<file path="config.mk">
export PLATFORM = asap7
export DESIGN_NAME = fetch_stage
export DESIGN_NICKNAME = d
export VERILOG_FILES = /design/src/rtl/fetch_stage_pkg.sv /design/src/rtl/fetch_stage_sat_counter.sv /design/src/rtl/fetch_stage.sv
export SDC_FILE = /design/constraint.sdc
export NUM_CORES = 1
export LEC_CHECK = 0
export ABC_AREA = 1
export BUFFER_PORTS_ARGS = -buffer_cell BUFx4_ASAP7_75t_R
export CORE_MARGIN = 0.75
export CORE_UTILIZATION = 55
export CORNER = WC
export DETAILED_ROUTE_END_ITERATION = 6
export PLACE_DENSITY_LB_ADDON = 0.2
export SLEW_MARGIN = 20
export SYNTH_ARGS = -nofsm -noshare
export SYNTH_HDL_FRONTEND = slang
export SYNTH_SLANG_ARGS = --single-unit
export TNS_END_PERCENT = 30
</file>
<file path="constraint.sdc">
# times in ps, capacitances in fF
create_clock -name clk_i -period 890 [get_ports clk_i]
set_input_delay 44.5 -clock clk_i [delete_from_list [all_inputs] [get_ports clk_i]]
set_output_delay 44.5 -clock clk_i [all_outputs]
set_load 2 [all_outputs]
</file>
<file path="src/rtl/fetch_stage_pkg.sv">
// Shared definitions for the RV32 fetch stage: datapath width, PC step,
// bubble instruction and the fetch FSM encoding.
package fetch_stage_pkg;
    localparam int XLEN = 32;
    localparam logic [XLEN-1:0] PC_INC      = 32'd4;
    localparam logic [XLEN-1:0] NOP_INSTR_C = 32'h0000_0013;
    localparam logic [XLEN-1:0] PC_ALIGN    = 32'hFFFF_FFFC;

    typedef enum logic {
        IDLE = 1'b0,
        RUN  = 1'b1
    } fetch_state_t;
endpackage

</file>
<file path="src/rtl/fetch_stage_sat_counter.sv">
// Saturating event counter with enable and synchronous active-high reset.
module sat_counter #(
    parameter int CNT_W = 16
) (
    input  logic             clk_i,
    input  logic             rst_i,
    input  logic             en_i,
    output logic [CNT_W-1:0] cnt_o
);

    function automatic logic [CNT_W-1:0] sat_inc(input logic [CNT_W-1:0] v);
        return (&v) ? v : v + CNT_W'(1);
    endfunction

    always_ff @(posedge clk_i) begin
        if (rst_i) begin
            cnt_o <= '0;
        end else if (en_i) begin
            cnt_o <= sat_inc(cnt_o);
        end
    end

endmodule

</file>
<file path="src/rtl/fetch_stage.sv">
// Instruction fetch stage with IF/ID register: PC sequencing, taken-branch
// redirect with one-slot squash, load-use stall hold and perf counters.
module fetch_stage
    import fetch_stage_pkg::*;
#(
    parameter logic [XLEN-1:0] RESET_PC  = 32'h0000_0000,
    parameter logic [XLEN-1:0] NOP_INSTR = NOP_INSTR_C,
    parameter int              CNT_W     = 16
) (
    input  logic             clk_i,
    input  logic             rst_i,
    input  logic             start_i,
    input  logic             stall_i,
    input  logic             branch_taken_i,
    input  logic [XLEN-1:0]  branch_target_i,
    input  logic [XLEN-1:0]  instr_i,
    output logic [XLEN-1:0]  pc_o,
    output logic [XLEN-1:0]  if_id_pc_o,
    output logic [XLEN-1:0]  if_id_instr_o,
    output logic             if_id_valid_o,
    output logic             running_o,
    output logic [CNT_W-1:0] stall_cnt_o,
    output logic [CNT_W-1:0] flush_cnt_o
);

    fetch_state_t    state_p0;
    logic            running_p0;
    logic [XLEN-1:0] pc_p0;
    logic [XLEN-1:0] if_id_pc_p1;
    logic [XLEN-1:0] if_id_instr_p1;
    logic            vld_p1;

    logic stall_evt;
    logic flush_evt;

    assign stall_evt = running_p0 && stall_i;
    assign flush_evt = running_p0 && !stall_i && branch_taken_i;

    // IF stage: PC register and fetch FSM
    always_ff @(posedge clk_i) begin
        if (rst_i) begin
            state_p0       <= IDLE;
            running_p0     <= 1'b0;
            pc_p0          <= RESET_PC;
            if_id_pc_p1    <= '0;
            if_id_instr_p1 <= NOP_INSTR;
            vld_p1         <= 1'b0;
        end else begin
            case (state_p0)
                IDLE: begin
                    if (start_i) begin
                        state_p0   <= RUN;
                        running_p0 <= 1'b1;
                    end
                end
                RUN: begin
                    // A stalled ID cannot trust its comparator, so the branch waits.
                    if (!stall_i) begin
                        if_id_pc_p1 <= pc_p0;
                        if (branch_taken_i) begin
                            pc_p0          <= branch_target_i & PC_ALIGN;
                            if_id_instr_p1 <= NOP_INSTR;
                            vld_p1         <= 1'b0;
                        end else begin
                            pc_p0          <= pc_p0 + PC_INC;
                            if_id_instr_p1 <= instr_i;
                            vld_p1         <= 1'b1;
                        end
                    end
                end
                default: begin
                    state_p0   <= IDLE;
                    running_p0 <= 1'b0;
                end
            endcase
        end
    end

    // IF/ID boundary outputs
    assign pc_o          = pc_p0;
    assign if_id_pc_o    = if_id_pc_p1;
    assign if_id_instr_o = if_id_instr_p1;
    assign if_id_valid_o = vld_p1;
    assign running_o     = running_p0;

    sat_counter #(.CNT_W(CNT_W)) u_stall_cnt (
        .clk_i (clk_i),
        .rst_i (rst_i),
        .en_i  (stall_evt),
        .cnt_o (stall_cnt_o)
    );

    sat_counter #(.CNT_W(CNT_W)) u_flush_cnt (
        .clk_i (clk_i),
        .rst_i (rst_i),
        .en_i  (flush_evt),
        .cnt_o (flush_cnt_o)
    );

endmodule

</file>
# ---- Yosys cells after proc, flatten, opt, wreduce, memory -nomap -nowiden
# Index checks and enable logic that the tools add are counted.
# W data, S select, Z words.
dict set report totals {
  output_inout_bits 130
  romBits 0
  latch_bits 0
  mem_count 0
  ff_bits 131
  in_bits 69
  mem_bits_rw 0
  wordCells 30
}
dict set report classes {
  n_reduce_logical 10
  addsub 3
  shift 0
  mux 5
  div_mod_pow 0
  multipliers 0
  eq_ne 0
  order_cmp 0
  bitwise 4
}
# cell count
set op_table {}
lappend op_table {{$mux W32} 2}
lappend op_table {{$add A16 B1 Y16 const B} 2}
lappend op_table {{$add A32 B3 Y32 const B} 1}
lappend op_table {{$reduce_and A16 Y1} 2}
lappend op_table {{$reduce_and A2 Y1} 4}
lappend op_table {{$not A1 Y1} 4}
lappend op_table {{$logic_and A1 B1 Y1} 3}
lappend op_table {{$mux W1} 3}
lappend op_table {{$logic_not A1 Y1} 1}

# ---- Logic depth before layout (Yosys ltp)
# Gate-level depths: netlist of the first run.
dict set report depth {
  word_depth 4
  mapped_depth 9
  depth_no_buf 9
}

# ---- Cells and area by module
# A second synthesis of the first run with hierarchy kept.
dict set report unflattened {
  hier_cells 930
  area_unflattened_um2 108.840
}
# mod cells_each n_inst seq_area_each_um2 area_per_inst_um2
set by_module_without_submodules {}
lappend by_module_without_submodules {fetch_stage 660 1 27.702 77.347}
lappend by_module_without_submodules {sat_counter 135 2 4.666 15.746}

# ---- Least setup slack after synthesis of the first run
# OpenSTA, ideal clock, no wires.
dict set report synth_timing {
  kind {register to register}
  from {register u_flush_cnt.cnt_o[0]}
  to {register u_flush_cnt.cnt_o[4]}
  slack_ps 477.0
  t_arrival_ps 384.9
  stages_incl_launch_ff 9
  setup_time_ps 28.1
  n_path_buf 0
  cell_sequence {DFFHQNx1 NOR2x2 NAND2x2 NOR2x2 NAND3x2 OAI21x1 INVx3 AOI21x1 AND2x2}
}
dict set report synth_between {
  elab_chain_len 3
  elab_cells_between_ends 4
  classes_between {add/sub: 1; bitwise: 1; reduce/logical: 2}
}
# element line
set synth_rtl {}
lappend synth_rtl {{from (decl)} fetch_stage_sat_counter.sv:8} ;# output logic [CNT_W-1:0] cnt_o
lappend synth_rtl {{from (signal assigned)} fetch_stage_sat_counter.sv:19} ;# cnt_o <= sat_inc(cnt_o);
lappend synth_rtl {{branches (longest 3 deep; another with $add A16 B1 Y16)} --}
# Parallel ways; which one is timed is not known.
# A chain may end at the register's enable or synchronous reset.

# ---- Worst setup path after layout of the first run
# Same ends and word-level chain as after synthesis.

==> impl_results.md, run 1 <==
- Final Hold Viols: 0
- Non-Filler Instances: 1,236
- Max Root-Sink Buffers: 2
- DRC Markers: 0
- Skew-Pair Late Insertion Delay: 123 ps
- Clock Sinks: 127
- WP buf/inv: 2
- Endpoints failing setup: 0
- Max layer used: M5
- Pwr Total: 354 uW
- Port buffer count: 192
- Nets@finish: 1,193
- Synthesized area: 104 um2
- Yosys top cell by area: DFFHQNx1
- #FFs+latches synth: 127
- Max-slew violation count: 0
- FF-to-FF End: u_flush_cnt.cnt_o[4]
- ANT nets after route: 0
- Power Density: 2610 nW/um2
- Largest net degree at the start of global routing: 95
- Gr ovfl total: 0
- Worst hold path type: primary input to register
- Total negative setup slack: 0 ps
- Dpl hpwl: 1520 um
- Period Utilization, post-route: 58.3%
- DR WL/cell: 1.75 um
- Max incr delay on CP: 114 ps
- Fin area: 135 um2
- Die Y: 15.3 um
- Iter 0 DRT Violations: 168
- Die X: 15.3 um
- Via/cell ratio: 6.40
- Die area: 233 um2
- Worst-path fanout max: 10
- Clk_skew: 8.71 ps
- Req. time, crit path: 992 ps
- Via count: 7,913
- Wire length on M2: 834 um
- FF-to-FF setup slack: 371 ps
- CP max stage cell: DFFHQNx1
- R2R cell count: 9
- VDD IR-drop max: 0.00134 V
- Max_slew headroom: 31.2%
- Core Region: 185 um2
- Fmax: 1.93 GHz
- GRT Resource Usage Total: 11.5%
- Starting density of the core: 56.2%
- Post-CTS setup buffer count: 0
- Max Cap Viol: 0
- Mapped Avg Cell Area: 0.117 um2
- Pleak: 1.95 uW
- Area Overhead vs Synth: 30.1%
- Critical path type: register to register
- Hold-critical path depth: 3
- Async S/R FF share, synth: 0%
- Final RePlAce weighted congestion: 0.558
- Clk slew on worst S/H paths: 24 ps
- WHS Endpoint: pc_o[4]
- Drt pass-1 iters: 3
- Crit-path leading delay family: simple AND/OR/NAND/NOR gates
- CP arrival: 621 ps
- CP endpoint kind: register
- WL M3: 1040 um
- PnR worst setup slack: 371 ps
- Row cnt: 50
- M4 Routed Length: 191 um
- Prevailing post-synth register cell: DFFHQNx1
- Antenna Cells: 0
- Area contributors post-synth: DFFHQNx1, NAND2x1, OAI21x1
- Layout cell share with drive strength beyond 1: 40.0%
- First-pass GRT wire length: 3480 um
- CTS tree: built
- Seq/Total Area, Yosys: 35.6%
- Hold wc startpoint: branch_target_i[4]
- Dpl ws: 335 ps
- Fin crit period: 519 ps
- Cell area after placement: 123 um2
- Share of the synthesized area in the top cell type: 35.6%
- Ys Warns: 1
- Critical R2R Launch: u_flush_cnt.cnt_o[0]
- Worst-Margin Slew: 220 ps
- Post-Route WL: 2170 um
- Cell mode on critical path: NOR2x2
- CTS Root Cell: BUFx4
- Num CTS Buffers: 17
- CTS H-tree depth: 4
- Placed insts: 1,139
- Synth unique cells: 31
- Crit start category: register
- Status: finished clean
- IO Count: 199
- Syn Inst Count: 889
- RSZ-0062 raised after global routing: no
- Crit-path cells: NOR2x2, NAND2x2, NOR2x2, NAND3x2, OAI21x1, BUFx2, INVx3, AOI21x1, AND2x2
- Vias in the first global route: 7,615
[synth_stat cells, drive strengths merged, types with 6 or more instances]
cell type,n
AND2,48
AND3,9
AND4,6
AO21,22
AO22,29
AOI21,49
BUF,51
DFFHQN,127
INV,168
NAND2,111
NOR2,88
OA21,75
OAI21,69
OR3,7
XOR2,10
[area by class of cell]
| class | instances | area, um2 |
|---|---|---|
| flip-flops and latches | 127 | 37.0 |
| tie cells | 4 | 0.175 |
| clock inverters | 8 | 0.714 |
| fillers | 992 | 49.8 |
| repair buffers | 264 | 26.1 |
| well taps | 100 | 2.92 |
| clock buffers | 23 | 5.29 |
| inverters | 168 | 7.58 |
| multi-input cells | 542 | 55.5 |
[cell families (layout without fill, tap and decap cells)]
logic type	count (synthesis)	after routing	share of synthesized area [%]
and+or+nand+nor	280	280	24.6
buffers and inverters	219	463	11.0
other	1	4	0.0420
DFF	127	127	35.6
xor gates and xnor gates	10	10	1.54
AOI/OAI and AO/OA	252	252	27.3
[worst reg2reg max path, delay by kind of cell, from the launching register on]
kind                   cells  stage delay [ps]
and+or+nand+nor            5              167
buffers and inverters      2              129
DFF                        1              114
AOI/OAI and AO/OA          2               88
[routing by layer]
layer	vias up	track usage, %
M4	140	3.55
M7	-	0
M1	3248	-
M2	4081	25.9
M3	444	23.2
M6	0	0
M5	0	3.63
[timing repair]
action                                 CTS  global route
hold buffers                            60             0
endpoints found under the hold margin   57             0
gates resized for setup                  0             0
[through the flow]
| step | hold WS (ps) | util [%] |
|---|---|---|
| finish | 8.75 | 73.1 |
| global placement | 77.4 | 66.6 |
| floorplan | 61.4 | - |
| CTS | 5.27 | 72.2 |
| global route | 1.67 | 73.1 |
| detailed placement | 78.8 | 66.6 |
[worst max path at each step]
| stage | start | end | slack [ps] | cells after the start |
|---|---|---|---|---|
| after floorplan | u_flush_cnt.cnt_o[0] | u_flush_cnt.cnt_o[4] | 477 | 8 |
| after global placement | stall_i | if_id_instr_o[14] | 331 | 8 |
| after detailed placement | stall_i | if_id_instr_o[16] | 335 | 8 |
| after global routing | u_flush_cnt.cnt_o[0] | u_flush_cnt.cnt_o[6] | 351 | 9 |
| after CTS | state_p0 | if_id_instr_o[16] | 328 | 7 |
| final | u_flush_cnt.cnt_o[0] | u_flush_cnt.cnt_o[4] | 371 | 9 |
[power breakdown]
group | internal, uW | switching [uW] | total, uW
clock | 103 | 57.7 | 161
sequential | 139 | 2.71 | 142
combinational | 26.2 | 22.8 | 50.5
total | 268 | 83.3 | 354
[placed cells by master (no fill, tap or decap), types with 5 or more instances in the layout]
| master | Yosys | final |
|---|---|---|
| AND4x1 | 6 | 6 |
| AOI21x1 | 49 | 49 |
| INVx1 | 160 | 157 |
| BUFx2 | 44 | 65 |
| DFFHQNx1 | 127 | 127 |
| XOR2x2 | 10 | 10 |
| NOR2x1 | 85 | 85 |
| NAND2x1 | 108 | 108 |
| AO22x1 | 29 | 29 |
| BUFx10 | 0 | 19 |
| INVx3 | 1 | 7 |
| BUFx4 | 0 | 193 |
| AND2x2 | 48 | 48 |
| INVx2 | 7 | 7 |
| AO21x1 | 22 | 22 |
| NOR3x1 | 5 | 5 |
| OAI21x1 | 69 | 69 |
| OR3x1 | 7 | 7 |
| AND3x1 | 9 | 9 |
| OA21x2 | 75 | 75 |
[sequential cells by signal, indices dropped and copies added (netlist names)]
| name | flops |
|---|---|
| if_id_instr_o | 32 |
| if_id_pc_o | 30 |
| pc_o | 30 |
| u_flush_cnt.cnt_o | 16 |
| u_stall_cnt.cnt_o | 16 |
| if_id_valid_o | 1 |
| running_o | 1 |
| state_p0 | 1 |
No activity file was read; power rests on OpenSTA's default activity.
==> run 2: changes to the inputs <==
--- a/config.mk
+++ b/config.mk
@@ -8,7 +8,7 @@
 export ABC_AREA = 1
 export BUFFER_PORTS_ARGS = -buffer_cell BUFx4_ASAP7_75t_R
 export CORE_MARGIN = 0.75
-export CORE_UTILIZATION = 55
+export CORE_UTILIZATION = 50
 export CORNER = WC
 export DETAILED_ROUTE_END_ITERATION = 6
 export PLACE_DENSITY_LB_ADDON = 0.2
==> constraint.sdc (replaced) <==
# times in ps, capacitances in fF
create_clock -name clk_i -period 425 [get_ports clk_i]
set_input_delay 21.25 -clock clk_i [delete_from_list [all_inputs] [get_ports clk_i]]
set_output_delay 21.25 -clock clk_i [all_outputs]
set_load 2 [all_outputs]
==> run 2 against run 1 <==
  * First-iteration DRC count fell by 37%
  * Sequential share of layout area fell by 1.3 points
  * Maximum frequency rose by 24%
  * Cell count rose by 8.2%
  * Worst hold slack got worse by 0.20 ps
  * Die area rose by 9.0%
  * Highest routed layer unchanged
==> impl_results.md, run 2 (synthesis results as in run 1) <==
- Largest net degree at the start of global routing: 41 (-57%)
- ANT nets after route: 0 (unchanged)
- GRT busiest layer: M2
- Post-Route WL: 2300 um (+6.3%)
- Via/cell ratio: 6.27 (-2.1%)
- Die Y: 15.9 um (+4.4%)
- M3 GRT Util: 23.3% (+0.12 points)
- Starting density of the core: 50.4% (-5.8 points)
- CP arrival: 513 ps (-107 ps)
- Dpl hpwl: 1640 um (+7.9%)
- RSZ-0062 raised after global routing: yes
- Power Density: 5200 nW/um2 (+99%)
- Area Overhead vs Synth: 36.6%
- GRT Resource Usage Total: 11.3% (-0.22 points)
- DR WL/cell: 1.72 um (-1.7%)
- Crit-path cells: NOR2x1, NAND2x2, NOR2x2, BUFx2, NAND2x1, NOR2x1, OAI21x1, OAI21x1, AOI21x1
- Pwr Total: 739 uW (+110%)
- WL M3: 1120 um (+8.2%)
- Crit start category: register
- Non-Filler Instances: 1,337 (+8.2%)
- WP buf/inv: 1 (-1)
- Period Utilization, post-route: 98.8% (+40 points)
- Worst hold path type: primary input to register
- CTS Root Cell: BUFx4
- Max incr delay on CP: 93 ps (-21 ps)
- Layout cell share with drive strength beyond 1: 44.8% (+4.8 points)
- First-pass GRT wire length: 3700 um (+6.4%)
- Clock Sinks: 127 (unchanged)
- Drt pass-1 iters: 2 (-1)
- Clk slew on worst S/H paths: 23 ps (about the same)
- Most common cell after layout, fill and taps aside: BUFx4
- CTS H-tree depth: 4 (unchanged)
- Row cnt: 53 (+6.0%)
- Num CTS Buffers: 17 (unchanged)
- CTS tree: built
- Commonest non-fill, non-tap cells in the layout: BUFx4, INVx1, BUFx2
- Pleak: 2.05 uW (+5.1%)
- Fin area: 142 um2 (+5.0%)
- Via count: 8,377 (+5.9%)
- Nets@finish: 1,287 (+7.9%)
- Hold Worst Slack: 8.55 ps (-0.199 ps)
- Port buffer count: 192 (unchanged)
- Worst-Margin Slew: 166 ps (-53.7 ps)
- Max_slew headroom: 48.0% (+17 points)
- Req. time, crit path: 519 ps (-474 ps)
- Endpoints failing setup: 0 (unchanged)
- Max reg flops: 32 (unchanged)
- Die X: 15.9 um (+4.4%)
- Die area: 254 um2 (+9.0%)
- PnR worst setup slack: 5.21 ps (-366 ps)
- Core Region: 206 um2 (+11%)
- Fin crit period: 420 ps (-99.0 ps)
- Worst-path fanout max: 7 (-3)
- Max Cap Viol: 0 (unchanged)
- VDD IR-drop max: 0.00244 V (+83%)
- Wire length on M2: 885 um (+6.1%)
- Clk_skew: 8.35 ps (-0.362 ps)
- DRC Markers: 0 (unchanged)
- Routing usage on M4: 2.85% (-0.70 points)
- Final Hold Viols: 0 (unchanged)
- Crit-path leading delay family: simple AND/OR/NAND/NOR gates
- Skew-Pair Late Insertion Delay: 124 ps (about the same)
- Placed insts: 1,174 (+3.1%)
- GR Layer Usage M2: 25.3% (-0.61 points)
- Fmax: 2.38 GHz (+24%)
- CP max stage cell: DFFHQNx1
- Vias in the first global route: 8,035 (+5.5%)
- Gr ovfl total: 0 (unchanged)
- Status: finished clean
- IO Count: 199 (unchanged)
- M4 Routed Length: 173 um (-9.4%)
- Area of the multi-input gates: 55.7 um2 (+0.21%)
- CP endpoint kind: register
- Max Root-Sink Buffers: 2 (unchanged)
- Cell area after placement: 126 um2 (+2.5%)
- Iter 0 DRT Violations: 106 (-37%)
- FF-to-FF setup slack: 5 ps (-366 ps)
- Max-slew violation count: 0 (unchanged)
- Antenna Cells: 0 (unchanged)
- Critical path type: register to register
- Sequential Area: 37.0 um2 (unchanged)
- Final RePlAce weighted congestion: 0.576 (+3.3%)
- Dpl ws: 6.11 ps (-329 ps)
- Filler cell count in the final layout: 1,108 (+12%)
-- run 2: cell count changes in the layout (fill, tap and decap cells not counted), sizes merged --
cell	change
CKINVDC	+1
BUF	+92
INV	+2
-- run 2: routing by layer --
layer	vias up	share of wire, %
M7	-	0
M5	0	5.1
M1	3437	-
M2	4402	38
M4	142	7.5
M6	0	0
M3	396	49
-- run 2: cell type report --
| cell class | count | area share, % |
|---|---|---|
| tie cells | 4 | 0.123 |
| inverters | 168 | 5.35 |
| multi-input cells | 542 | 39.2 |
| clock inverters | 11 | 0.913 |
| repair buffers | 358 | 22.9 |
| flip-flops and latches | 127 | 26.1 |
| well taps | 106 | 2.18 |
| clock buffers | 21 | 3.34 |
-- run 2: what timing repair did --
action,in CTS,in global routing
setup buffers,0,2
resized for setup,1,2
setup endpoints to repair,3,21
hold buffers,127,2
endpoints found under the hold margin,78,2
pin swaps,1,1
-- run 2: power breakdown --
group	internal, uW	total, uW	switching, uW
logic	60.5	113	50.7
registers	292	297	5.27
clock network	199	329	130
-- run 2: worst reg2reg max path: cells and delay by family (launching register included) --
family          cells  stage delay, ps
simple gates        5             196
buf+inv             1              42
flops               1              93
compound gates      3              60
-- run 2: path summary, 6_finish.rpt --
kind,from,to,cells after the start
worst max-delay path,pc_o[2],pc_o[30],9
worst max register to register,pc_o[2],pc_o[30],9
worst min-delay path,branch_target_i[2],pc_o[2],5
worst min register to register,u_flush_cnt.cnt_o[14],u_flush_cnt.cnt_o[14],1
-- run 2: stage by stage --
step,util (%),TNS [ps]
final,68.9,0
after global routing,68.9,-18.3
after CTS,68.7,0
after detailed placement,61.3,0
after global placement,61.3,0
after floorplan,-,0
==> run 3: changes to the inputs <==
--- a/config.mk
+++ b/config.mk
@@ -8,7 +8,7 @@
 export ABC_AREA = 1
 export BUFFER_PORTS_ARGS = -buffer_cell BUFx4_ASAP7_75t_R
 export CORE_MARGIN = 0.75
-export CORE_UTILIZATION = 50
+export CORE_UTILIZATION = 55
 export CORNER = WC
 export DETAILED_ROUTE_END_ITERATION = 6
 export PLACE_DENSITY_LB_ADDON = 0.2
==> constraint.sdc (replaced) <==
# times in ps, capacitances in fF
create_clock -name clk_i -period 420 [get_ports clk_i]
set_input_delay 21 -clock clk_i [delete_from_list [all_inputs] [get_ports clk_i]]
set_output_delay 21 -clock clk_i [all_outputs]
set_load 2 [all_outputs]
==> run 3 against run 2 <==
  * Clock power barely moved
  * Critical path depth fell by 1
  * Via count rose by 1.5%
  * Sequential power rose by 1%
  * Global-route usage rose by 1.3 points
  * Clock skew fell by 0.11 ps
  * Die area fell by 8.3%
  * Maximum frequency rose by 4.9%
  * Register-to-register slack improved by 15 ps
  * Count of clock-buffer cells in the layout rose by 1
  * Combinational power barely moved
  * Sequential cell count did not move
  * Largest cell class unchanged
==> impl_results.md, run 3 (synthesis results as in run 1) <==
- Status: finished clean
- Total negative setup slack: 0 ps (unchanged)
- Clk pwr share: 44.1% (-0.4 points)
- Fin crit period: 400 ps (-19.7 ps)
- Layout cell share with drive strength beyond 1: 44.7% (-0.081 points)
- PnR worst setup slack: 19.9 ps (+14.7 ps)
- ANT nets after route: 0 (unchanged)
- Max Cap Viol: 0 (unchanged)
- Crit-path leading delay family: simple AND/OR/NAND/NOR gates
- CTS H-tree depth: 4 (unchanged)
- CTS Root Cell: BUFx4
- Final RePlAce weighted congestion: 0.588 (+2.0%)
- Req. time, crit path: 521 ps (+2 ps)
- Area Overhead vs Synth: 36.4% (about the same)
- Die X: 15.3 um (-4.2%)
- Drt pass-1 iters: 2 (unchanged)
- Antenna Cells: 0 (unchanged)
- Worst hold path type: primary input to register
- Fmax: 2.50 GHz (+4.9%)
- CP endpoint kind: register
- Max-slew violation count: 0 (unchanged)
- Period Utilization, post-route: 95.3% (-3.5 points)
- Pleak: 2.04 uW (-0.47%)
- Skew-Pair Late Insertion Delay: 123 ps (about the same)
- Starting density of the core: 56.2% (+5.8 points)
- Gr ovfl total: 0 (unchanged)
- Core Region: 185 um2 (-10%)
- Row cnt: 50 (-5.7%)
- Clk slew on worst S/H paths: 23 ps (about the same)
- Worst-Margin Slew: 171 ps (+5.10 ps)
- Clk_skew: 8.24 ps (-0.108 ps)
- Critical path type: register to register
- Max reg flops: 32 (unchanged)
- RSZ-0062 raised after global routing: no
- Die area: 233 um2 (-8.3%)
- Comb pwr share: 15.4% (about the same)
- Nets@finish: 1,287 (unchanged)
- Max incr delay on CP: 101 ps (+8 ps)
- Crit-path cells: NOR2x2, NAND2x2, NOR2x2, NAND3x2, OAI21x1, BUFx3, OA21x2, NOR2x1
- First-pass GRT wire length: 3770 um (+1.8%)
- Max Root-Sink Buffers: 2 (unchanged)
- WP buf/inv: 1 (unchanged)
- Via/cell ratio: 6.39 (+2.0%)
- Most common cell after layout, fill and taps aside: BUFx4
- Final Hold Viols: 0 (unchanged)
- Sequential power share: 40.5% (+0.3 points)
- Post-Route WL: 2370 um (+3.0%)
- CP max stage cell: DFFHQNx1
- IO Count: 199 (unchanged)
- Psw: 187 uW (+0.49%)
- Via count: 8,503 (+1.5%)
- Iter 0 DRT Violations: 127 (+20%)
- CP arrival: 501 ps (-13 ps)
- CTS tree: built
- Vias in the first global route: 8,191 (+1.9%)
- Commonest non-fill, non-tap cells in the layout: BUFx4, INVx1, BUFx2
- Worst-path fanout max: 9 (+2)
- Power Density: 5230 nW/um2 (+0.56%)
- Port buffer count: 192 (unchanged)
- Largest net degree at the start of global routing: 68 (+66%)
- Cell mode on critical path: NOR2x2
- Num CTS Buffers: 17 (unchanged)
- DR WL/cell: 1.78 um (+3.4%)
- VDD IR-drop max: 0.00354 V (+45%)
- DRC Markers: 0 (unchanged)
- Int Power: 554 uW (+0.46%)
- Endpoints failing setup: 0 (unchanged)
- Dpl ws: 6.11 ps (+0.00327 ps)
- Filler cell count in the final layout: 903 (-19%)
- Clock Sinks: 127 (unchanged)
- Crit start category: register
- Dpl hpwl: 1610 um (-1.8%)
- Max_slew headroom: 46.4% (-1.6 points)
- GRT Resource Usage Total: 12.6% (+1.3 points)
- Die Y: 15.3 um (-4.2%)
- Switch share: 25.2% (about the same)
## run 3: stage by stage
stage | std cells | hold WS, ps | total power [uW] | util (%) | instance area [um2]
after CTS | 1326 | 0.123 | 743 | 76.4 | 142
after global placement | 1172 | 77.2 | 407 | 68.2 | 126
final | 1331 | 5.16 | 743 | 76.7 | 142
after detailed placement | 1172 | 77.8 | 408 | 68.2 | 126
after floorplan | 892 | 37.9 | 373 | - | 104
after global routing | 1331 | 0.570 | 758 | 76.7 | 142
## run 3: metal layers
| layer | share of wire, % | track usage [%] | wire length (um) | vias up |
|---|---|---|---|---|
| M1 | - | - | - | 3437 |
| M2 | 36 | 26.9 | 853 | 4400 |
| M3 | 50 | 26.8 | 1180 | 516 |
| M4 | 9.0 | 3.31 | 213 | 150 |
| M5 | 5.0 | 4.03 | 118 | 0 |
| M6 | 0 | 0 | 0 | 0 |
| M7 | 0 | 0 | 0 | - |
## run 3: worst paths after layout
kind	from	to	slack, ps	cells after the start
setup / recovery	u_flush_cnt.cnt_o[1]	u_flush_cnt.cnt_o[3]	20	8
hold / removal	start_i	state_p0	5	4
setup reg to reg	u_flush_cnt.cnt_o[1]	u_flush_cnt.cnt_o[3]	20	8
hold reg to reg	u_stall_cnt.cnt_o[14]	u_stall_cnt.cnt_o[14]	78	1
## run 3: tightest hold or removal path, stage by stage
cell and delay (ps):
BUFx2 24, BUFx4 38, BUFx2 29, OA21x2 35
## run 3: what timing repair did
| action | CTS | global route |
|---|---|---|
| setup buffers | 0 | 4 |
| endpoints found under the setup margin | 0 | 20 |
| hold buffers | 122 | 1 |
| gates resized for setup | 0 | 4 |
| endpoints found under the hold margin | 67 | 1 |
## run 3: final cells by class
type,count,area (um2),area share (%)
well taps,100,2.92,2.05
multi-input cells,542,55.6,39.2
flip-flops and latches,127,37.0,26.1
clock buffers,22,4.72,3.33
repair buffers,358,32.3,22.7
clock inverters,10,1.66,1.17
inverters,168,7.60,5.35
tie cells,4,0.175,0.123
## run 3: power by group through the flow
stage / combinational [uW] / sequential, uW / clock (uW)
floorplan: 63.2 / 310 / 0
global placement: 97.3 / 310 / 0
detailed placement: 97.7 / 310 / 0
CTS: 113 / 301 / 329
global route: 119 / 301 / 338
finish: 114 / 301 / 328
